`src/rtl/hazard_stall_controller.sv`:
```
// -----------------------------------------------------------------------------
// hazard_stall_controller
//
// Purpose:
//   Stall, bubble and flush sequencer for the 5-stage core (IF/ID/EX/MA/WB).
//   - Detects RAW hazards between the ID-stage sources and the EX/MA
//     destinations. With forwarding enabled, only load-use hazards stall.
//   - Freezes the whole pipeline while the data SRAM has not completed an
//     access.
//   - Keeps flush_if_id high for FLUSH_CYCLES unfrozen cycles per taken
//     branch.
//   All control outputs are combinational from the registered state and the
//   current inputs. Priority: memory wait > flush > hazard.
//
// Parameters:
//   REG_W        register-address width
//   FLUSH_CYCLES cycles flush_if_id stays high per taken branch (>= 1)
//   HAZ_MAX      consecutive bubble cycles before haz_timeout sets
//   CNT_W        width of the optional performance counters
//
// Ports:
//   clk, rst_n            clock (rising edge), asynchronous active-low reset
//   forward_en            1 = forwarding active, only load-use stalls
//   id_valid              ID stage holds a real instruction
//   id_src1, id_src2      ID source registers
//   id_two_src            ID instruction reads id_src2
//   ex_dest, ex_wb_en     EX destination and write-back enable
//   ex_mem_r_en           EX instruction is a load
//   ma_dest, ma_wb_en     MA destination and write-back enable
//   branch_taken          EX resolved a taken branch
//   mem_req, mem_ready    SRAM access request / completion
//   freeze_pc             hold PC and IF/ID
//   bubble_ex             load NOP into ID/EX
//   flush_if_id           clear IF/ID and ID/EX
//   freeze_all            hold every pipeline register
//   haz_timeout           sticky: a hazard stall lasted HAZ_MAX cycles
//   state                 00 RUN, 01 MEM_WAIT, 10 FLUSH
//
// Configuration:
//   HAZARD_PERF_CNT_EN    when defined, adds saturating counters
//                         stall_cnt (bubble_ex cycles), memwait_cnt
//                         (freeze_all cycles) and flush_cnt (taken branches).
// -----------------------------------------------------------------------------
module hazard_stall_controller #(
  parameter int REG_W        = 4,
  parameter int FLUSH_CYCLES = 1,
  parameter int HAZ_MAX      = 8,
  parameter int CNT_W        = 16
) (
  input  logic             clk,
  input  logic             rst_n,
  input  logic             forward_en,
  input  logic             id_valid,
  input  logic [REG_W-1:0] id_src1,
  input  logic [REG_W-1:0] id_src2,
  input  logic             id_two_src,
  input  logic [REG_W-1:0] ex_dest,
  input  logic             ex_wb_en,
  input  logic             ex_mem_r_en,
  input  logic [REG_W-1:0] ma_dest,
  input  logic             ma_wb_en,
  input  logic             branch_taken,
  input  logic             mem_req,
  input  logic             mem_ready,
  output logic             freeze_pc,
  output logic             bubble_ex,
  output logic             flush_if_id,
  output logic             freeze_all,
  output logic             haz_timeout,
  output logic [1:0]       state
`ifdef HAZARD_PERF_CNT_EN
  ,
  output logic [CNT_W-1:0] stall_cnt,
  output logic [CNT_W-1:0] memwait_cnt,
  output logic [CNT_W-1:0] flush_cnt
`endif
);

  typedef enum logic [1:0] {
    S_RUN      = 2'b00,
    S_MEM_WAIT = 2'b01,
    S_FLUSH    = 2'b10
  } state_t;

  localparam int FCNT_W = (FLUSH_CYCLES > 1) ? $clog2(FLUSH_CYCLES + 1) : 1;
  localparam int HCNT_W = $clog2(HAZ_MAX + 1);

  localparam logic [FCNT_W-1:0] FLUSH_LOAD = FCNT_W'(FLUSH_CYCLES - 1);
  localparam logic [HCNT_W-1:0] HAZ_SAT    = HCNT_W'(HAZ_MAX);
  localparam logic [HCNT_W-1:0] HAZ_LAST   = HCNT_W'(HAZ_MAX - 1);

  state_t              r_state;
  state_t              w_state_nxt;
  logic [FCNT_W-1:0]   r_flush_cnt;
  logic [FCNT_W-1:0]   w_flush_cnt_nxt;
  logic [HCNT_W-1:0]   r_haz_cnt;
  logic                r_haz_timeout;

  logic w_mem_stall;
  logic w_ex_m1, w_ex_m2, w_ma_m1, w_ma_m2;
  logic w_ex_match, w_ma_match;
  logic w_hazard;
  logic w_freeze_pc, w_bubble_ex, w_flush_if_id, w_freeze_all;

  // ---------------------------------------------------------------------------
  // Hazard detection
  // ---------------------------------------------------------------------------
  assign w_mem_stall = mem_req & ~mem_ready;

  assign w_ex_m1 = (id_src1 == ex_dest) & ex_wb_en;
  assign w_ex_m2 = id_two_src & (id_src2 == ex_dest) & ex_wb_en;
  assign w_ma_m1 = (id_src1 == ma_dest) & ma_wb_en;
  assign w_ma_m2 = id_two_src & (id_src2 == ma_dest) & ma_wb_en;

  assign w_ex_match = w_ex_m1 | w_ex_m2;
  assign w_ma_match = w_ma_m1 | w_ma_m2;

  // With forwarding, only a load in EX cannot be bypassed in time.
  assign w_hazard = id_valid &
                    (forward_en ? (ex_mem_r_en & w_ex_match)
                                : (w_ex_match | w_ma_match));

  // ---------------------------------------------------------------------------
  // Sequencer: state register
  // ---------------------------------------------------------------------------
  always_ff @(posedge clk or negedge rst_n) begin
    if (!rst_n) begin
      r_state     <= S_RUN;
      r_flush_cnt <= '0;
    end else begin
      r_state     <= w_state_nxt;
      r_flush_cnt <= w_flush_cnt_nxt;
    end
  end

  // ---------------------------------------------------------------------------
  // Sequencer: next state and raw control outputs
  // ---------------------------------------------------------------------------
  always_comb begin
    w_state_nxt     = r_state;
    w_flush_cnt_nxt = r_flush_cnt;
    w_freeze_pc     = 1'b0;
    w_bubble_ex     = 1'b0;
    w_flush_if_id   = 1'b0;
    w_freeze_all    = 1'b0;

    case (r_state)
      S_RUN: begin
        if (w_mem_stall) begin
          w_freeze_all = 1'b1;
          w_state_nxt  = S_MEM_WAIT;
        end else if (branch_taken) begin
          w_flush_if_id = 1'b1;
          // A single-cycle flush is fully served in this cycle.
          if (FLUSH_CYCLES > 1) begin
            w_state_nxt     = S_FLUSH;
            w_flush_cnt_nxt = FLUSH_LOAD;
          end
        end else if (w_hazard) begin
          w_freeze_pc = 1'b1;
          w_bubble_ex = 1'b1;
        end
      end

      // Branch and hazard requests are held by the frozen pipeline and are
      // picked up again once back in RUN.
      S_MEM_WAIT: begin
        w_freeze_all = ~mem_ready;
        if (mem_ready) begin
          w_state_nxt = S_RUN;
        end
      end

      // flush_if_id stays high through a memory stall, so the stall simply
      // stretches the flush window while the counter holds.
      S_FLUSH: begin
        w_flush_if_id = 1'b1;
        if (w_mem_stall) begin
          w_freeze_all = 1'b1;
        end else if (branch_taken) begin
          w_flush_cnt_nxt = FLUSH_LOAD;
        end else if (r_flush_cnt == FCNT_W'(1)) begin
          w_flush_cnt_nxt = '0;
          w_state_nxt     = S_RUN;
        end else begin
          w_flush_cnt_nxt = r_flush_cnt - FCNT_W'(1);
        end
      end

      default: begin
        w_state_nxt     = S_RUN;
        w_flush_cnt_nxt = '0;
      end
    endcase
  end

  // Outputs are forced low the moment rst_n drops, not at the next edge.
  assign freeze_pc   = rst_n & w_freeze_pc;
  assign bubble_ex   = rst_n & w_bubble_ex;
  assign flush_if_id = rst_n & w_flush_if_id;
  assign freeze_all  = rst_n & w_freeze_all;
  assign haz_timeout = r_haz_timeout;
  assign state       = r_state;

  // ---------------------------------------------------------------------------
  // Hazard watchdog: consecutive bubble cycles, sticky timeout
  // ---------------------------------------------------------------------------
  always_ff @(posedge clk or negedge rst_n) begin
    if (!rst_n) begin
      r_haz_cnt     <= '0;
      r_haz_timeout <= 1'b0;
    end else if (w_bubble_ex) begin
      if (r_haz_cnt != HAZ_SAT) begin
        r_haz_cnt <= r_haz_cnt + HCNT_W'(1);
      end
      // This bubble is the HAZ_MAX-th in a row.
      if (r_haz_cnt >= HAZ_LAST) begin
        r_haz_timeout <= 1'b1;
      end
    end else begin
      r_haz_cnt <= '0;
    end
  end

`ifdef HAZARD_PERF_CNT_EN
  // ---------------------------------------------------------------------------
  // Performance counters
  // ---------------------------------------------------------------------------
  logic [CNT_W-1:0] r_stall_cnt;
  logic [CNT_W-1:0] r_memwait_cnt;
  logic [CNT_W-1:0] r_flush_cnt_perf;
  logic             w_branch_acc;

  function automatic logic [CNT_W-1:0] sat_inc(input logic [CNT_W-1:0] v);
    return (&v) ? v : v + CNT_W'(1);
  endfunction

  // A branch is accepted when it is acted on, not while it waits behind a
  // frozen pipeline.
  assign w_branch_acc = branch_taken & ~w_mem_stall &
                        ((r_state == S_RUN) | (r_state == S_FLUSH));

  always_ff @(posedge clk or negedge rst_n) begin
    if (!rst_n) begin
      r_stall_cnt      <= '0;
      r_memwait_cnt    <= '0;
      r_flush_cnt_perf <= '0;
    end else begin
      if (w_bubble_ex)  r_stall_cnt      <= sat_inc(r_stall_cnt);
      if (w_freeze_all) r_memwait_cnt    <= sat_inc(r_memwait_cnt);
      if (w_branch_acc) r_flush_cnt_perf <= sat_inc(r_flush_cnt_perf);
    end
  end

  assign stall_cnt   = r_stall_cnt;
  assign memwait_cnt = r_memwait_cnt;
  assign flush_cnt   = r_flush_cnt_perf;
`else
  logic [CNT_W-1:0] w_unused_cnt_w;
  assign w_unused_cnt_w = '0;
`endif

endmodule

```
`config.mk`:
```
export PLATFORM = ihp-sg13g2
export DESIGN_NAME = hazard_stall_controller
export DESIGN_NICKNAME = d
export VERILOG_FILES = /design/src/rtl/hazard_stall_controller.sv
export SDC_FILE = /design/constraint.sdc
export NUM_CORES = 1
export LEC_CHECK = 0
export ABC_AREA = 1
export BUFFER_PORTS_ARGS = -buffer_cell sg13g2_buf_2
export CORE_AREA = 20 20 83 86
export CTS_CLUSTER_SIZE = 5
export DETAILED_ROUTE_END_ITERATION = 7
export DIE_AREA = 0 0 103 106
export SLEW_MARGIN = 20
export SYNTH_ARGS = -nofsm -noshare
export SYNTH_HDL_FRONTEND = slang
export SYNTH_SLANG_ARGS = --single-unit
```
`constraint.sdc`:
```
create_clock -name clk -period 2.6 [get_ports clk]
set_clock_uncertainty 0.2 [all_clocks]
set_input_delay 0.39 -clock clk [delete_from_list [all_inputs] [get_ports clk]]
set_output_delay 0.39 -clock clk [all_outputs]
set_load 0.1 [all_outputs]
```
# After elaboration in Yosys (flattened, before gate mapping)
# Cells that the tools add are included.
[totals]
reg_bits = 8
latch_bits = 0
ramBits = 0
romBits = 0
inputBits = 27
out_inout_bits = 7
wordCells = 65
mem_count = 0
[op_classes]
addsub = 2
n_mul = 0
div = 0
magnitude_cmp = 1
n_eq_ne = 13
shifts = 0
muxes = 22
bitwise_logic = 17
reduce_logical = 6
[op_table]
columns = ["cell", "count"]
rows = [
  ["equality test 4 bit", 4],
  ["AND 1 bit", 12],
  ["two-way mux 1 bit", 11],
  ["two-way mux 2 bit", 5],
  ["inequality test 2 bit (second input constant)", 5],
  ["two-way mux 4 bit", 2],
  ["case mux 1 bit (2 select lines)", 3],
  ["case mux 2 bit (3 select lines)", 1],
  ["AND reduction 5 bit", 1],
  ["adder 4 x 1 -> 4 bit (second input constant)", 1],
  ["greater-or-equal comparator 4 x 3 -> 1 bit (second input constant)", 1],
  ["inequality test 4 bit (second input constant)", 1],
  ["AND reduction 2 bit", 2],
  ["OR reduction 2 bit", 2],
  ["bitwise OR 1 bit", 3],
  ["equality test 2 x 1 -> 1 bit (second input constant)", 1],
  ["equality test 2 bit (second input constant)", 1],
  ["zero test 2 bit", 1],
  ["inequality test 2 x 1 -> 1 bit (second input constant)", 1],
  ["inverter 1 bit", 2],
  ["subtractor 1 bit (second input constant)", 1],
]

# Longest topological paths before layout
# Gate-level depths: netlist (run 1).
[depth]
word_depth = 12
mapped_depth = 11
depth_no_buf = 10

# Worst setup path after synthesis (run 1)
# No wires, ideal clock.
[synth_path]
path_kind = "reg-to-output"
startpoint = "reg r_state[0] (netlist: state[0])"
endpoint = "out freeze_pc"
arrival_time_ns = 1.615
required_time_ns = 2.010
setup_slack_ns = 0.395
stages_incl_launch_ff = 7
path_buffers = 1
path_cell_list = "dfrbpq_1 nor2_1 a21oi_1 nor3_2 nand2_2 nor2_2 buf_1"
[synth_between]
elab_chain_len = 3
[synth_lines]
columns = ["item", "line", "source"]
rows = [
  ["start: declaration", "92", "state_t r_state;"],
  ["start signal: assignment", "131", "r_state <= w_state_nxt;"],
  ["zero test 2 bit", "n/a", ""],
  ["two-way mux 1 bit", "n/a", ""],
  ["AND 1 bit", "n/a", ""],
  ["end: declaration", "65", "output logic freeze_pc,"],
]
# No other way between the ends.

# Worst setup path after layout (run 1)
[layout_path]
startpoint = "in id_src2[1]"
endpoint = "out bubble_ex"
[layout_between]
elab_chain_len = 12
elab_cells_between_ends = 17
classes_between = "2 x eq/ne; 5 x mux; 10 x bitwise"
[layout_lines]
columns = ["item", "line", "source"]
rows = [
  ["start: declaration", "55", "input logic [REG_W-1:0] id_src2,"],
  ["equality test 4 bit (on tied branches)", "111, 113", ""],
  ["AND 1 bit (on tied branches) (2 in series)", "111, 113", ""],
  ["bitwise OR 1 bit (on tied branches)", "115, 116", ""],
  ["bitwise OR 1 bit / AND 1 bit (equally long branches)", "121, 120", ""],
  ["two-way mux 1 bit (*)", "120", "(forward_en ? (ex_mem_r_en & w_ex_match)"],
  ["AND 1 bit (*)", "119", "assign w_hazard = id_valid &"],
  ["two-way mux 1 bit (*)", "159", "end else if (w_hazard) begin"],
  ["two-way mux 1 bit (*)", "152", "end else if (branch_taken) begin"],
  ["two-way mux 1 bit (*)", "149", "if (w_mem_stall) begin"],
  ["two-way mux 1 bit (*)", "147", "case (r_state)"],
  ["AND 1 bit (*)", "199", "assign bubble_ex = rst_n & w_bubble_ex;"],
  ["end: declaration", "66", "output logic bubble_ex,"],
]
# Every way passes the cells marked *; elsewhere a longest branch is shown, timed or not.

==> key figures, run 1 <==
Outcome
  • Status: completed

Die
  • I/O pins: 34
  • Tapcell Cnt: 0
  • Die Wd: 103 um
  • FP Rows: 16
  • Die area: 0.0109 mm2
  • Die height: 106 um
  • Initial Util: 27.8%
  • Core Area: 0.00377 mm2

Timing
  • Worst Tran Pin Value: 219 ps
  • Final setup violation count: 0
  • Setup TNS: 0 ps
  • Post-route setup slack: 724 ps
  • Max-fanout violation count: 0
  • Tcrit/Tclk final: 72.1%
  • Slew headroom: 91.3%
  • Slew Viols, Final: 0
  • Minimum clock period: 1880 ps
  • Final Hold Viols: 0
  • FMAX: 533 MHz
  • RSZ-0062 raised after global routing: no

Global route
  • First-pass GRT wire length: 3840 um
  • Number of global-route vias before repair: 597
  • Initial antenna violation count: 0
  • GRT Util Overall: 3.29%
  • Remaining Overflow, GRT: 0
  • Largest net degree at the start of global routing: 8

Placed design
  • DP HPWL: 2150 um
  • Placer Congestion: 0.509
  • Pre-CTS setup slack: 705 ps
  • Quantity of I/O buffers inserted on ports: 32
  • Post-Place Cell Area: 0.00133 mm2

Routing
  • # DRC: 0
  • Routed vias: 522
  • Wirelength per Cell: 20.3 um
  • Post-route ant nets: 0
  • Vias per cell: 4.46
  • Initial drt markers: 6
  • Metal4 wire length: 3 um
  • Pre-antenna DRT Iters: 3
  • Post-Route WL: 2380 um
  • Metal2 wire length: 1700 um
  • Routed wl Metal3: 676 um

Clock network
  • CTS Buffer Depth: 2
  • Hold_buf cts: 0
  • Root Driver: buf_2
  • H-tree depth: 1
  • Worst-Skew Late Latency: 140 ps
  • CTS Buf Count: 3
  • Clock slew at reported path FFs: 40 ps
  • CTS tree: done
  • Postcts setup bufs: 0
  • Resized cells post-CTS: 0
  • CTS sink cnt: 6

Min path
  • HP Class: reg2reg
  • Hold path start: haz_timeout$_DFFE_PN0P_
  • Hold Path Sink: haz_timeout$_DFFE_PN0P_
  • WHS Path Cells: 2

Logic synthesis
  • Mapped Cells: 84
  • Post-synthesis simple-gate area fraction: 41.1%
  • Cell Area, Synth: 0.00105 mm2
  • Synthesized net count: 111
  • Post-synthesis xor/xnor area fraction: 19.3%
  • Multiplexer share of the synthesized area: 0%
  • Synth unique cells: 20
  • Complex-gate fraction of the synthesized area: 3.80%
  • Number of register bits inferred by synthesis: 6
  • Warnings, synthesis: 1
  • Syn Area/Cell: 12.5 um2
  • Largest family of logic cells by synthesized area: simple AND/OR/NAND/NOR gates
  • Sequential area share after synthesis: 28.0%

Setup path
  • R2R Setup Slk: 1590 ps
  • Critical Path RT: 2010 ps
  • Critical-path maximum fanout: 4
  • Critical Path AT: 1290 ps
  • Reg2reg end: r_haz_cnt[3]$_DFFE_PN0P_
  • Cells on worst reg2reg path: 5
  • Crit Path Category: in2out
  • Worst setup EP type: primary output
  • Reg-to-reg critical path startpoint: state[0]$_DFFE_PN0P_
  • CP startpoint kind: input port

Layout
  • Post-layout instance area: 0.00135 mm2
  • Layout cell share with drive strength beyond 1: 46.2%
  • Fill count: 255
  • Most frequent cells in the layout: 35 x buf_2, 12 x xor2_1, 10 x nand2_1
  • # diodes: 0
  • Most common cell after layout, fill and taps aside: buf_2
  • Synth-to-Final Area Change: 28.8%
  • Layout Nets: 146

Flow run
  • Max-cap check violation count: 0

Pwr
  • Worst VDD drop: 987 uV
  • Pwr/cell area: 169 mW/mm2
  • Lkg Pwr: 0.158 uW
[state kept, by name (all words and copies together), names as in the netlist]
signal,cells
state,1
r_haz_cnt,4
haz_timeout,1
[metal layers]
| layer | share of wire, % | GRT usage (%) |
|---|---|---|
| Metal2 | 71 | 10.4 |
| Metal3 | 28 | 3.79 |
| Metal4 | 0.13 | 0 |
| Metal5 | 0 | 0 |
[through the flow]
| stage | power [uW] | std cells | util [%] | hold WS [ps] |
|---|---|---|---|---|
| floorplan | 163 | 84 | - | 123 |
| global placement | 186 | 114 | 35.1 | 76.9 |
| detailed placement | 187 | 114 | 35.1 | 80.1 |
| CTS | 230 | 117 | 35.9 | 92.7 |
| global route | 240 | 117 | 35.9 | 111 |
| finish | 228 | 117 | 35.9 | 85.8 |
[cells in the mapped netlist (all sizes together)]
cell type  count  area share (%)
buf            2             1.4
xnor2          2             2.8
dfrbpq         6              28
xor2          12              17
a21oi          2             1.7
inv           10             5.7
nor2b          8             7.9
nor3           3             3.3
o21ai          1            0.86
nand2b         2             1.7
nand3          3             2.6
a21o           1             1.2
nand2         18              15
nor2          13              10
tielo          1            0.69
[layout make-up]
class / count / area, um2 / share of cell area, %
Timing Repair Buffer: 32 / 290 / 21.4
Multi-Input combinational cell: 65 / 675 / 49.9
Inverter: 10 / 59.9 / 4.42
Clock buffer: 3 / 27.2 / 2.01
Tie cell: 1 / 7.26 / 0.536
Sequential cell: 6 / 294 / 21.7
[worst max-delay path by stage]
stage           endpoint                 start  slack (ps)  cells after the start
2_1_floorplan  freeze_pc  state[0]$_DFFE_PN0P_         400                      6
3_3_place_gp   freeze_pc            id_src2[1]         730                     12
3_5_place_dp   bubble_ex            id_src2[1]         710                     12
4_1_cts        bubble_ex            id_src2[1]         700                     12
5_1_grt        bubble_ex            id_src2[1]         580                     12
6_report       bubble_ex            id_src2[1]         720                     12
[where the power goes]
part | switching (uW) | internal, uW
Combinational | 35.1 | 26.0
Clock | 20.6 | 22.6
Sequential | 0.525 | 124
Total | 56.1 | 172
[worst max-delay path, cell delays in order]
cell,delay (ps)
buf_2,80
inv_2,30
nand2_1,30
nand2_1,50
nor2_1,70
nand3_1,80
nand2_1,40
nand2_1,60
nand2_2,50
nand2_2,90
nor2_2,80
buf_2,230
[logic make-up after synthesis]
kind of cell    count (synthesis)
other cells                     1
simple gates                   47
buf+inv                        12
xor+xnor                       14
compound gates                  4
flops                           6
Power figures use the tool's default switching activity.
==> run 2: changes to the inputs <==
- clock period: 2.6 -> 1.8 ns (I/O delays scaled with it)
==> run 2 against run 1 <==
Compared with the run above: worst setup slack lost 550 ps; core utilization grew 0.19 points; power grew 45%; combinational power grew 47%; die area is the same; sequential cell count is the same; critical path type unchanged; global-route usage grew 0.17 points; first-iteration DRC count grew 33%; clock-buffer cell count is the same; design area grew 0.54%; critical path depth is the same.
==> key figures, run 2 (same netlist as run 1, synthesis figures left out) <==
Outcome
  • Status: completed

Timing
  • Final setup violation count: 0
  • Tcrit/Tclk final: 90.6%
  • Worst Tran Pin Value: 218 ps
  • Slew Viols, Final: 0
  • RSZ-0062 raised after global routing: no
  • FMAX: 614 MHz
  • Slew headroom: 91.3%
  • Minimum clock period: 1630 ps
  • Max-fanout violation count: 0
  • Final Hold Viols: 0

Global route
  • Largest net degree at the start of global routing: 8
  • First-pass GRT wire length: 3940 um
  • Number of global-route vias before repair: 606
  • GRT Util Overall: 3.47%
  • Initial antenna violation count: 0
  • Remaining Overflow, GRT: 0

Clock network
  • Worst-Skew Late Latency: 140 ps
  • Resized cells post-CTS: 0
  • Postcts setup bufs: 0
  • CTS sink cnt: 6
  • Hold_buf cts: 0
  • H-tree depth: 1
  • Root Driver: buf_2
  • Clock slew at reported path FFs: 30 ps
  • CTS Buf Count: 3
  • CTS tree: done
  • CTS Buffer Depth: 2

Setup path
  • Critical Path AT: 1160 ps
  • Reg-to-reg critical path startpoint: state[0]$_DFFE_PN0P_
  • CP max-delay cell: buf_2
  • R2R Setup Slk: 720 ps
  • Worst setup EP type: primary output
  • Reg2reg end: r_haz_cnt[3]$_DFFE_PN0P_
  • Critical Path RT: 1330 ps
  • Most numerous cell on the critical path: nand2_1
  • CP startpoint kind: input port
  • Critical Path, Cell by Cell: buf_2 > inv_2 > nand2_1 > nand2_1 > nor2_1 > nand3_1 > nand2_1 > nand2_1 > nand2_2 > nand2_2 > nor2_2 > buf_2
  • Critical-path maximum fanout: 4
  • Critical path buffers and inverters: 3
  • Cells on worst reg2reg path: 5
  • Delay-heaviest family, CP: simple AND/OR/NAND/NOR gates
  • Slowest stage delay, CP: 230 ps
  • Crit Path Category: in2out

Routing
  • # DRC: 0
  • Wirelength per Cell: 21.3 um
  • Routed vias: 560
  • Vias per cell: 4.79
  • Post-route ant nets: 0
  • Initial drt markers: 8
  • Pre-antenna DRT Iters: 4
  • Post-Route WL: 2500 um

Die
  • I/O pins: 34
  • Core Area: 0.00377 mm2
  • Initial Util: 27.8%
  • Die Wd: 103 um
  • FP Rows: 16
  • Tapcell Cnt: 0
  • Die height: 106 um
  • Die area: 0.0109 mm2

Layout
  • Most common cell after layout, fill and taps aside: buf_2
  • # diodes: 0
  • Fill count: 263
  • Non-Filler Instances: 117
  • Layout cell share with drive strength beyond 1: 47.0%
  • Reg with most FFs: r_haz_cnt
  • Synth-to-Final Area Change: 29.5%
  • Final Util: 36.1%
  • Max FFs per register: 4
  • Most frequent cells in the layout: 35 x buf_2, 12 x xor2_1, 10 x nand2_1
  • Layout Nets: 146

Min path
  • Hold Path Sink: state[0]$_DFFE_PN0P_
  • Hold path start: mem_ready
  • WHS Path Cells: 2
  • HP Class: in2reg

Placed design
  • DP HPWL: 2260 um
  • Placed Cells: 114
  • Quantity of I/O buffers inserted on ports: 32
  • Placer Congestion: 0.517

Flow run
  • Max-cap check violation count: 0

Pwr
  • Lkg Pwr: 0.156 uW
  • Worst VDD drop: 1830 uV
  • Pwr/cell area: 243 mW/mm2
-- run 2: worst max-delay path by stage --
stage | from | to | slack, ps | cells after the start
after floorplan | state[0]$_DFFE_PN0P_ | freeze_all | -220 | 2
after global placement | id_src2[1] | freeze_pc | 160 | 12
after detailed placement | id_src2[1] | freeze_pc | 170 | 12
after CTS | id_src2[1] | freeze_pc | 160 | 12
after global routing | id_src2[1] | freeze_pc | 50 | 12
final | id_src2[1] | freeze_pc | 170 | 12
-- run 2: worst register-to-register path, stage delays in order (launching register included) --
cell and delay [ps]:
dfrbpq_1 190, nor2_1 130, a21oi_1 110, nor3_2 130, nand3_1 150, nor2b_2 60
-- run 2: stage by stage --
| step | power [uW] | TNS (ps) | hold slack (ps) | setup slack (ps) | area (um2) |
|---|---|---|---|---|---|
| floorplan | 236 | -408 | 123 | -216 | 1060 |
| finish | 331 | 0 | 66.8 | 170 | 1360 |
| global placement | 269 | 0 | 77.6 | 164 | 1330 |
| detailed placement | 271 | 0 | 80.5 | 165 | 1330 |
| global route | 351 | 0 | 49.6 | 45.4 | 1360 |
| CTS | 334 | 0 | 60.3 | 162 | 1360 |
-- run 2: report_power, final --
part	total [uW]	switching (uW)	internal, uW
registers	179	0.739	178
clock network	62.2	29.4	32.7
logic	89.7	51.8	37.8
total	331	81.9	249
-- run 2: area by class of cell --
cell class / count / area, um2 / area share (%)
multi-input combinational: 65 / 682 / 50.1
sequential: 6 / 294 / 21.6
timing repair buffer: 32 / 290 / 21.3
inverter: 10 / 59.9 / 4.40
clock buffer: 3 / 27.2 / 2.00
tie: 1 / 7.26 / 0.533
-- run 2: routing by layer --
layer	vias up	wire length [um]	GRT usage (%)
Metal3	11	739	3.88
Metal5	-	0	0
Metal1	320	-	-
Metal2	229	1720	11.1
Metal4	0	34	0
==> run 3: changes to the inputs <==
- RECOVER_POWER: default -> 100
==> run 3 against run 2 <==
Compared with the run above: worst setup slack got worse by 9.9 ps; sequential cell count did not move; power fell by 0.50%; clock-buffer cell count did not move; clock power barely moved; largest power group unchanged; sequential power barely moved.
==> key figures, run 3 (same netlist as run 1, synthesis figures left out) <==
Clock network
  • Worst-Skew Late Latency: 150 ps
  • CTS tree: done
  • Hold_buf cts: 0
  • Postcts setup bufs: 0
  • CTS sink cnt: 6
  • Root Driver: buf_2
  • Clock slew at reported path FFs: 30 ps
  • CTS Buffer Depth: 2
  • Resized cells post-CTS: 0
  • H-tree depth: 1
  • CTS Buf Count: 3

Routing
  • Wirelength per Cell: 21.4 um
  • Metal2 wire length: 1720 um
  • Post-Route WL: 2510 um
  • Routed wl Metal3: 752 um
  • Initial drt markers: 5
  • # DRC: 0
  • Vias per cell: 4.85
  • Metal4 wire length: 40 um
  • Routed vias: 568
  • Pre-antenna DRT Iters: 4
  • Post-route ant nets: 0
  • Top Metal Used: Metal4

Setup path
  • CP max-delay cell: buf_2
  • Slowest stage delay, CP: 230 ps
  • Crit Path Category: in2out
  • CP startpoint kind: input port
  • Critical Path AT: 1170 ps
  • Critical-path maximum fanout: 4
  • Critical Path, Cell by Cell: buf_2 > inv_1 > nand2_1 > nand2_1 > nor2_1 > nand3_1 > nand2_1 > nand2_1 > nand2_1 > nand2_2 > nor2_2 > buf_2
  • Most numerous cell on the critical path: nand2_1
  • Critical Path RT: 1330 ps
  • Worst setup EP type: primary output

Pwr
  • Pwr/cell area: 245 mW/mm2
  • Lkg Pwr: 0.155 uW
  • Worst VDD drop: 1800 uV

Timing
  • FMAX: 610 MHz
  • Slew headroom: 83.0%
  • Final setup violation count: 0
  • Final Hold Viols: 0
  • Tcrit/Tclk final: 91.1%
  • Worst Tran Pin Value: 427 ps
  • Post-route setup slack: 160 ps
  • Max-fanout violation count: 0
  • RSZ-0062 raised after global routing: no
  • Minimum clock period: 1640 ps
  • Slew Viols, Final: 0
  • Worst hold slack: 67.3 ps

Layout
  • # diodes: 0
  • Post-layout instance area: 0.00134 mm2
  • Reg with most FFs: r_haz_cnt
  • Layout Nets: 146
  • Most common cell after layout, fill and taps aside: buf_2
  • Max FFs per register: 4
  • Layout cell share with drive strength beyond 1: 40.2%
  • Non-Filler Instances: 117
  • Most frequent cells in the layout: 30 x buf_2, 12 x xor2_1, 11 x nand2_1
  • Final Util: 35.6%
  • Synth-to-Final Area Change: 27.8%

Min path
  • HP Class: in2reg

Die
  • Die height: 106 um
  • Tapcell Cnt: 0
  • Die area: 0.0109 mm2
  • Die Wd: 103 um
  • FP Rows: 16
  • Core Area: 0.00377 mm2
  • I/O pins: 34
  • Initial Util: 27.8%

Placed design
  • Placed Cells: 114
  • Placer Congestion: 0.517
  • Pre-CTS setup slack: 165 ps
  • DP HPWL: 2260 um
  • Post-Place Cell Area: 0.00133 mm2
  • Quantity of I/O buffers inserted on ports: 32

Global route
  • Largest net degree at the start of global routing: 8
  • Number of global-route vias before repair: 606
  • Initial antenna violation count: 0
  • First-pass GRT wire length: 3940 um
  • Remaining Overflow, GRT: 0
  • GRT Util Overall: 3.47%

Outcome
  • Status: completed

Flow run
  • Max-cap check violation count: 0
## run 3: area by class of cell
class	instances	area [um2]
fill	270	2430
multi-input combinational	65	675
sequential	6	294
timing repair buffer	32	281
inverter	10	58.1
clock buffer	3	27.2
tie	1	7.26
## run 3: metal layers
layer | GRT usage, % | up-vias
Metal5 | 0 | -
Metal4 | 0 | 0
Metal3 | 3.88 | 12
Metal2 | 11.1 | 236
Metal1 | - | 320
## run 3: final timing paths
kind	from	end	slack, ps	cells past startpoint
setup / recovery	id_src2[1]	freeze_pc	160	12
hold / removal	mem_ready	state[0]$_DFFE_PN0P_	70	2
setup reg to reg	state[0]$_DFFE_PN0P_	r_haz_cnt[3]$_DFFE_PN0P_	720	5
hold reg to reg	haz_timeout$_DFFE_PN0P_	haz_timeout$_DFFE_PN0P_	90	2
max in group asynchronous	rst_n	r_haz_cnt[2]$_DFFE_PN0P_	1140	1
min in group asynchronous	rst_n	r_haz_cnt[3]$_DFFE_PN0P_	230	1
## run 3: power by group
part | switching, uW | internal [uW]
logic | 51.6 | 36.5
clock network | 29.3 | 32.7
registers | 0.726 | 178
total | 81.6 | 248
## run 3: stage by stage
| step | setup TNS [ps] | power, uW |
|---|---|---|
| 2_1_floorplan | -408 | 236 |
| 3_3_place_gp | 0 | 269 |
| 3_5_place_dp | 0 | 271 |
| 4_1_cts | 0 | 334 |
| 5_1_grt | 0 | 349 |
| 6_report | 0 | 329 |
## run 3: critical path: cells and delay by family
kind                   cells  cell delay (ps)
buffers and inverters      3              340
AND/OR/NAND/NOR            9              570
